### src/rtl/bot_feeder_if.sv
// Pull-side bundle between the bot feeder and its producer/consumer: the write port, the
// graph-request port, result return and status.
interface bot_feeder_if #(
    parameter int unsigned EXTRA_DATA_WIDTH  = 14,
    parameter int unsigned DEPTH_LOG2        = 4,
    parameter int unsigned OUTSTANDING_WIDTH = 6
);
    logic                          writeValid;
    logic [127:0]                  writeBot;
    logic [EXTRA_DATA_WIDTH-1:0]   writeExtra;
    logic                          writeReady;
    logic                          requestGraph;
    logic [127:0]                  botOut;
    logic [EXTRA_DATA_WIDTH-1:0]   extraDataOut;
    logic                          graphAvailable;
    logic                          resultDone;
    logic [OUTSTANDING_WIDTH-1:0]  outstanding;
    logic [DEPTH_LOG2:0]           fifoCount;
    logic                          idle;
    logic                          underflowError;

    modport master (
        output writeValid, writeBot, writeExtra, requestGraph, resultDone,
        input  writeReady, botOut, extraDataOut, graphAvailable, outstanding,
               fifoCount, idle, underflowError
    );

    modport slave (
        input  writeValid, writeBot, writeExtra, requestGraph, resultDone,
        output writeReady, botOut, extraDataOut, graphAvailable, outstanding,
               fifoCount, idle, underflowError
    );
endinterface

### src/rtl/bot_feeder.sv
// FWFT work-item FIFO feeding the compute module's graph-request port, with in-flight
// accounting, an issue ceiling and an idle flag for job completion.
module bot_feeder #(
    parameter int unsigned EXTRA_DATA_WIDTH  = 14,
    parameter int unsigned DEPTH_LOG2        = 4,
    parameter int unsigned OUTSTANDING_WIDTH = 6
) (
    input  logic             clk,
    input  logic             rst,
    bot_feeder_if.slave      bus
);
    localparam int unsigned BOT_WIDTH = 128;
    localparam int unsigned DEPTH     = 1 << DEPTH_LOG2;
    localparam int unsigned CNT_WIDTH = DEPTH_LOG2 + 1;
    localparam int unsigned OUT_MAX   = (1 << OUTSTANDING_WIDTH) - 1;

    logic [DEPTH_LOG2-1:0]        wr_ptr_q, wr_ptr_d;
    logic [DEPTH_LOG2-1:0]        rd_ptr_q, rd_ptr_d;
    logic [CNT_WIDTH-1:0]         count_q, count_d;
    logic [OUTSTANDING_WIDTH-1:0] outst_q, outst_d;
    logic                         underflow_q, underflow_d;

    logic [BOT_WIDTH-1:0]         bot_mem_q   [DEPTH];
    logic [EXTRA_DATA_WIDTH-1:0]  extra_mem_q [DEPTH];

    logic full, empty, at_ceiling, push, pop;

    // Status is derived from registers only; requests never reach an output combinationally.
    assign full       = (count_q == CNT_WIDTH'(DEPTH));
    assign empty      = (count_q == '0);
    assign at_ceiling = (outst_q == OUTSTANDING_WIDTH'(OUT_MAX));
    assign push       = bus.writeValid & ~full;
    assign pop        = bus.requestGraph & ~empty & ~at_ceiling;

    assign bus.writeReady     = ~full;
    assign bus.graphAvailable = ~empty & ~at_ceiling;
    assign bus.botOut         = bot_mem_q[rd_ptr_q];
    assign bus.extraDataOut   = extra_mem_q[rd_ptr_q];
    assign bus.outstanding    = outst_q;
    assign bus.fifoCount      = count_q;
    assign bus.idle           = empty & (outst_q == '0);
    assign bus.underflowError = underflow_q;

    always_comb begin
        wr_ptr_d    = wr_ptr_q;
        rd_ptr_d    = rd_ptr_q;
        count_d     = count_q;
        outst_d     = outst_q;
        underflow_d = underflow_q;

        if (push) wr_ptr_d = wr_ptr_q + DEPTH_LOG2'(1);
        if (pop)  rd_ptr_d = rd_ptr_q + DEPTH_LOG2'(1);

        if (push && !pop)      count_d = count_q + CNT_WIDTH'(1);
        else if (!push && pop) count_d = count_q - CNT_WIDTH'(1);

        // A return in the same cycle as an issue cancels out.
        if (pop && !bus.resultDone) begin
            outst_d = outst_q + OUTSTANDING_WIDTH'(1);
        end else if (!pop && bus.resultDone) begin
            if (outst_q != '0) outst_d = outst_q - OUTSTANDING_WIDTH'(1);
            else               underflow_d = 1'b1;
        end
    end

    always_ff @(posedge clk or posedge rst) begin
        if (rst) begin
            wr_ptr_q    <= '0;
            rd_ptr_q    <= '0;
            count_q     <= '0;
            outst_q     <= '0;
            underflow_q <= 1'b0;
        end else begin
            wr_ptr_q    <= wr_ptr_d;
            rd_ptr_q    <= rd_ptr_d;
            count_q     <= count_d;
            outst_q     <= outst_d;
            underflow_q <= underflow_d;
        end
    end

    // Storage needs no reset: contents are only observed while count is non-zero.
    always_ff @(posedge clk) begin
        if (push) begin
            bot_mem_q[wr_ptr_q]   <= bus.writeBot;
            extra_mem_q[wr_ptr_q] <= bus.writeExtra;
        end
    end
endmodule

### src/flat_wrapper.sv
// flat-port wrapper written by rule: the top's interface ports become plain ports
module bot_feeder_flat 
#(
    parameter int unsigned EXTRA_DATA_WIDTH  = 14,
    parameter int unsigned DEPTH_LOG2        = 4,
    parameter int unsigned OUTSTANDING_WIDTH = 6
)
  (clk, rst, bus_writeValid, bus_writeBot, bus_writeExtra, bus_requestGraph, bus_resultDone, bus_writeReady, bus_botOut, bus_extraDataOut, bus_graphAvailable, bus_outstanding, bus_fifoCount, bus_idle, bus_underflowError);
  bot_feeder_if #(.EXTRA_DATA_WIDTH(EXTRA_DATA_WIDTH), .DEPTH_LOG2(DEPTH_LOG2), .OUTSTANDING_WIDTH(OUTSTANDING_WIDTH)) bus_i ();
  input  logic clk;
  input  logic rst;
  input wire logic [$bits(bus_i.writeValid)-1:0] bus_writeValid;
  input wire logic [$bits(bus_i.writeBot)-1:0] bus_writeBot;
  input wire logic [$bits(bus_i.writeExtra)-1:0] bus_writeExtra;
  input wire logic [$bits(bus_i.requestGraph)-1:0] bus_requestGraph;
  input wire logic [$bits(bus_i.resultDone)-1:0] bus_resultDone;
  output wire logic [$bits(bus_i.writeReady)-1:0] bus_writeReady;
  output wire logic [$bits(bus_i.botOut)-1:0] bus_botOut;
  output wire logic [$bits(bus_i.extraDataOut)-1:0] bus_extraDataOut;
  output wire logic [$bits(bus_i.graphAvailable)-1:0] bus_graphAvailable;
  output wire logic [$bits(bus_i.outstanding)-1:0] bus_outstanding;
  output wire logic [$bits(bus_i.fifoCount)-1:0] bus_fifoCount;
  output wire logic [$bits(bus_i.idle)-1:0] bus_idle;
  output wire logic [$bits(bus_i.underflowError)-1:0] bus_underflowError;
  assign bus_i.writeValid = bus_writeValid;
  assign bus_i.writeBot = bus_writeBot;
  assign bus_i.writeExtra = bus_writeExtra;
  assign bus_i.requestGraph = bus_requestGraph;
  assign bus_i.resultDone = bus_resultDone;
  assign bus_writeReady = bus_i.writeReady;
  assign bus_botOut = bus_i.botOut;
  assign bus_extraDataOut = bus_i.extraDataOut;
  assign bus_graphAvailable = bus_i.graphAvailable;
  assign bus_outstanding = bus_i.outstanding;
  assign bus_fifoCount = bus_i.fifoCount;
  assign bus_idle = bus_i.idle;
  assign bus_underflowError = bus_i.underflowError;
  bot_feeder #(.EXTRA_DATA_WIDTH(EXTRA_DATA_WIDTH), .DEPTH_LOG2(DEPTH_LOG2), .OUTSTANDING_WIDTH(OUTSTANDING_WIDTH)) u_core (.clk(clk), .rst(rst), .bus(bus_i));
endmodule
### config.mk
export PLATFORM = asap7
export DESIGN_NAME = bot_feeder_flat
export DESIGN_NICKNAME = d
export VERILOG_FILES = /design/src/rtl/bot_feeder_if.sv /design/src/rtl/bot_feeder.sv /design/src/flat_wrapper.sv
export SDC_FILE = /design/constraint.sdc
export NUM_CORES = 2
export LEC_CHECK = 0
export BUFFER_PORTS_ARGS = -buffer_cell BUFx2_ASAP7_75t_R
export CAP_MARGIN = 10
export CORE_MARGIN = 2
export CORE_UTILIZATION = 45
export CORNER = BC
export DETAILED_ROUTE_END_ITERATION = 8
export GPL_ROUTABILITY_DRIVEN = 0
export GPL_TIMING_DRIVEN = 0
export PLACE_DENSITY = 0.69
export SLEW_MARGIN = 20
export SYNTH_ARGS = -nofsm -noshare
export SYNTH_HDL_FRONTEND = slang
export SYNTH_SLANG_ARGS = --single-unit
### constraint.sdc
# times in ps, capacitances in fF
create_clock -name clk -period 670 [get_ports clk]
set_input_delay 167.5 -clock clk [delete_from_list [all_inputs] [get_ports clk]]
set_output_delay 167.5 -clock clk [all_outputs]
set_load 5 [all_outputs]
Word-level counts from Yosys, hierarchy flattened. Memories as Yosys holds them, arrays and structs flattened. Cells that the tools add are included.

$add $sub $neg: 6. Equality and inequality tests: 2. Mux-type cells: 7. Bitwise gates (word level): 10. Reductions and logical operators: 15.

Operators with widths (number): two-way mux 6 bit (3); two-way mux 5 bit (2); adder 4 x 1 -> 4 bit, second input constant (2); adder 6 x 1 -> 6 bit, second input constant (1); equality test 6 bit, second input constant (1); logical NOT 6 bit (1); nonzero test 2 bit (3); nonzero test 6 bit (1); subtractor 6 x 1 -> 6 bit, second input constant (1); adder 5 x 1 -> 5 bit, second input constant (1); bitwise AND 1 bit (5); equality test 5 bit, second input constant (1); logical NOT 5 bit (1); NOT 1 bit (5); subtractor 5 x 1 -> 5 bit, second input constant (1); logical AND 1 bit (4); logical NOT 1 bit (3); AND reduction 3 bit (1); two-way mux 1 bit (2); AND reduction 2 bit (1).

Bits in registers: 20. Bits in writable memories: 2272. Bits of input ports: 147. Output and inout bits: 157. Logic and storage cells: 47. Memories kept: 2.

Memory list: u_core.bot_mem_q (depth 16, width 128, rd ports 1, clocked after memory_dff 0, write ports 1, line bot_feeder.sv:23) `logic [BOT_WIDTH-1:0] bot_mem_q [DEPTH];`; u_core.extra_mem_q (depth 16, width 14, rd ports 1, clocked after memory_dff 0, write ports 1, line bot_feeder.sv:24) `logic [EXTRA_DATA_WIDTH-1:0] extra_mem_q [DEPTH];`.

Logic depth before layout (Yosys ltp).
Depth after elaboration: 8. Gate-level depth with buffers: 10. Gate-level depth less buffers: 9.

Worst setup path after synthesis. No wires, ideal clock.

Kind: register to output. Start point: register u_core.rd_ptr_q[1]. End point: output bus_botOut[0]. Data arrival time: 210.1 ps. Data required time: 502.5 ps. Setup slack: 292.4 ps. Cell stages (with the launch flop): 9. Path buffers: 5. Cell sequence: DFFASRHQNx1 -> BUFx3 -> BUFx3 -> BUFx2 -> BUFx2 -> BUFx2 -> AO21x1 -> OA221x2 -> NOR2x1.

Word-level cells in the longest chain between the ends: 1.

Ends and longest elaborated chain: from (decl) (line bot_feeder.sv:18) `logic [DEPTH_LOG2-1:0] rd_ptr_q, rd_ptr_d;`; from (signal assigned) (line bot_feeder.sv:75) `rd_ptr_q <= rd_ptr_d;`; memory (16 x 128 bit); to (decl) (line flat_wrapper.sv:18) `output wire logic [$bits(bus_i.botOut)-1:0] bus_botOut;`.

No other way between the ends.

Worst setup path after layout.
Start point: register u_core.rd_ptr_q[1]. End point: output bus_botOut[17].

The elaborated chain is that of the path after synthesis.

==> out/results.tsv <==
stage	metric	value	unit
status	outcome	finished, final reports clean	
placement	portBuffers	303	
clock_network	clk_latency	114	ps
clock_network	cts_tree	built	
synth	synth_flop_cell	DFFHQNx1	
synth	synth.most_common_cell	AO21x1	
timing	holdWs	44.33	ps
clock_network	cts_setup_buffers	0	
worst_setup_path	critical_path_class	reg2out	
timing	relSlewSlack	53.25	%
placement	dp_hpwl	39.83	mm
global_route	grt_pass1_wl	74.36	mm
global_route	grt_max_degree	27	
synth	synth_compound_area_share	24.88	%
flow_run	maxCapViolations	0	
pwr	p_seq_share	36.2	%
cells_and_area	post-route-util	48.47	%
timing	slew_viol_final	0	
synth	synth_top_area_cell	DFFHQNx1	
synth	ys_types	32	
timing	rsz0062_at_grt	no	
pwr	p_sw_share	37.66	%
detailed_routing	detail-route-antenna-nets	0	
floorplanning	rows	216	
worst_setup_path	reg2regPathDepth	7	
timing	setup_tns	0	ps
timing	tightest_slew	149.6	ps
worst_setup_path	reg2reg_slack	340	ps
synth	avgSynthCellArea	0.1254	um2
clock_network	cts_max_level	3	
pwr	ir_drop	10.80	mV
worst_setup_path	endpoint_kind	primary output	
synth	syn-cell-area	1542	um2
clock_network	cts_max_path_buffers	4	
cells_and_area	drive_above_1_share	24.62	%
worst_setup_path	max_stage_delay	52	ps
synth	synthAdderAreaFrac	0.03972	%
synth	synth_top_area_share	42.97	%
worst_setup_path	r2r_start	u_core.bus.fifoCount[1]	
worst_setup_path	path_delay_family	buffers and inverters	
synth	synth_seq_area_share	43.46	%
cells_and_area	nNetsFinal	12890	
pwr	power.density	20760	nW/um2
floorplanning	die_y	62.53	um
timing	final_hold_viol_count	0	
clock_network	cts_resized	0	
clock_network	cts_buffers	120	
synth	synth_comb_area_leader	compound AO/OA/AOI/OAI gates	
synth	async_flop_share	0.8726	%
floorplanning	die_w	62.53	um
clock_network	clk_pin_slew	20	ps
min_path	min_to	u_core.bus.outstanding[5]	
synth	synth_warnings	1	
min_path	hold_path_class	reg2reg	
timing	fin_crit	633.1	ps
timing	finClkSkew	15.25	ps
floorplanning	dieArea	3910	um2
min_path	min_from	u_core.bus.outstanding[5]	
timing	fmax	1.579	GHz
pwr	p_int	21380	uW
detailed_routing	drt_wl_total	57.03	mm
worst_setup_path	crit_required	502	ps
floorplanning	core_area	3408	um2
worst_setup_path	cp_common_cell	BUFx2	
pwr	combPwrFrac	49.5	%
min_path	worstHoldPathCells	1	
global_route	track_usage	16.61	%
detailed_routing	viasPerCell	9.002	
synth	synth-simple-area-share	22.38	%
synth	netlist_instances	12300	
worst_setup_path	crit_chain	BUFx3 -> BUFx3 -> BUFx2 -> BUFx2 -> BUFx2 -> OA211x2 -> OAI22x1 -> OA21x2 -> BUFx2	
worst_setup_path	crit_slowest_cell	DFFASRHQNx1	
clock_network	cts-root-buf	BUFx16f	
pwr	p_leak	1.021	uW
timing	period_share	94.50	%
floorplanning	io_pins	304	
timing	setup_viol	0	
pwr	switching_power	12920	uW
floorplanning	initial_core_util	45.25	%
detailed_routing	vias	121400	
pwr	clkPwrFrac	14.3	%
clock_network	ctsHoldBuffers	0	
detailed_routing	firstDrtPassIters	5	
worst_setup_path	worst-path-max-fanout	10	
clock_network	cts_sinks	2292	
synth	synthTopCellsByArea	DFFHQNx1, AO21x1, NOR2x1, OA211x2, NAND2x1	
worst_setup_path	crit_buf_inv	6	
synth	synth_seq_cells	2292	
detailed_routing	first_iter_violations	3361	
cells_and_area	areaGrowthSynthToFinish	7.135	%
global_route	grt-ovfl-total	0	
synth	synthXorXnorAreaFrac	0.1456	%
detailed_routing	wl_per_cell	4.230	um
worst_setup_path	regToRegEndpoint	u_core.bot_mem_q[10][1]	
synth	synth_commonest_cells	AO21x1, DFFHQNx1, NOR2x1, NAND2x1, OA211x2	
cells_and_area	n_antenna_cell	0	
worst_setup_path	start_kind	register	
worst_setup_path	arrival	466	ps
global_route	grt_pass1_vias	96330	
detailed_routing	drc_errors	0	
## layout by cell type, fill, tap and decap left out, types with 13 or more instances in the layout
| cell type | Yosys | layout |
|---|---|---|
| OA211x2 | 973 | 973 |
| DFFHQNx1 | 2272 | 2272 |
| BUFx6f | 60 | 60 |
| BUFx2 | 886 | 1206 |
| TIEHIx1 | 1 | 20 |
| BUFx12f | 44 | 44 |
| NAND2x1 | 976 | 976 |
| BUFx4f | 40 | 55 |
| OAI21x1 | 128 | 128 |
| OR2x2 | 161 | 161 |
| BUFx3 | 98 | 98 |
| OA21x2 | 175 | 175 |
| AND2x2 | 179 | 179 |
| NOR2x1 | 2129 | 2129 |
| BUFx12 | 0 | 21 |
| AND3x1 | 139 | 139 |
| INVx1 | 954 | 954 |
| XNOR2x2 | 14 | 14 |
| INVx3 | 0 | 16 |
| BUFx24 | 0 | 125 |
| OR3x1 | 320 | 320 |
| AO21x1 | 2668 | 2668 |
| DFFASRHQNx1 | 20 | 20 |
| AND4x1 | 13 | 13 |
## registers in the layout (all words and copies together), names as in the netlist
name	cells
u_core.bus.underflowError	1
u_core.bus.outstanding	6
u_core.rd_ptr_q	4
u_core.extra_mem_q	224
u_core.bus.fifoCount	5
u_core.bot_mem_q	2048
u_core.wr_ptr_q	4
## worst register-to-register path, stage by stage (launching register included)
cell,delay [ps]
DFFASRHQNx1,54
AND4x2,26
AOI21x1,24
BUFx6f,24
AND5x2,52
BUFx6f,33
BUFx2,75
AO21x1,23
## layer usage
metal | wire length [um] | track usage, % | up-vias
M7 | 34 | 0.08571 | -
M6 | 182 | 0.3033 | 7
M5 | 2482 | 4.488 | 124
M4 | 10150 | 8.463 | 1211
M3 | 25540 | 31.78 | 11500
M2 | 18640 | 36.70 | 67280
M1 | - | - | 41240
## worst max path at each step
stage,startpoint,endpoint,slack (ps),depth (start not counted)
global route,u_core.rd_ptr_q[0],bus_botOut[14],38,10
detailed placement,u_core.rd_ptr_q[0],bus_botOut[32],125,10
CTS,u_core.rd_ptr_q[0],bus_botOut[10],35,10
global placement,u_core.rd_ptr_q[0],bus_botOut[32],124,10
floorplan,u_core.rd_ptr_q[1],bus_botOut[0],292,8
finish,u_core.rd_ptr_q[1],bus_botOut[17],37,9
## area by class of cell
class | count | area, um2
timing repair buffer | 303 | 22.09
tap | 650 | 18.95
multi-input combinational | 7918 | 731.6
clock buffer | 188 | 65.52
inverter | 957 | 41.90
buffer | 1127 | 98.05
clock inverter | 26 | 2.683
sequential | 2292 | 670.1
fill | 17630 | 1756
tie | 20 | 0.8748
## stage by stage
step / cell area, um2 / power, uW / setup slack [ps] / std cells
2_1_floorplan: 1543 / 25620 / 292.4 / 12320
3_3_place_gp: 1584 / 29120 / 123.8 / 13270
3_5_place_dp: 1584 / 29200 / 125.5 / 13270
4_1_cts: 1652 / 33940 / 35.42 / 13480
5_1_grt: 1652 / 34900 / 37.90 / 13480
6_report: 1652 / 34300 / 36.85 / 13480
## power groups by stage
stage / registers, uW / clock network [uW] / logic [uW]
floorplan: 12400 / 0 / 13200
global placement: 12600 / 0 / 16500
detailed placement: 12600 / 0 / 16600
finish: 12400 / 4900 / 17000
CTS: 12400 / 4850 / 16700
global route: 12600 / 5000 / 17400
## logic make-up (layout without fill, tap and decap cells)
group,Yosys count,after routing
AOI/OAI and AO/OA,3972,3972
xor gates and xnor gates,14,14
adders and majority gates,3,3
buffers and inverters,2085,2601
DFF,2292,2292
other,1,20
and+or+nand+nor,3929,3929
(Power assumes the default switching activity.)
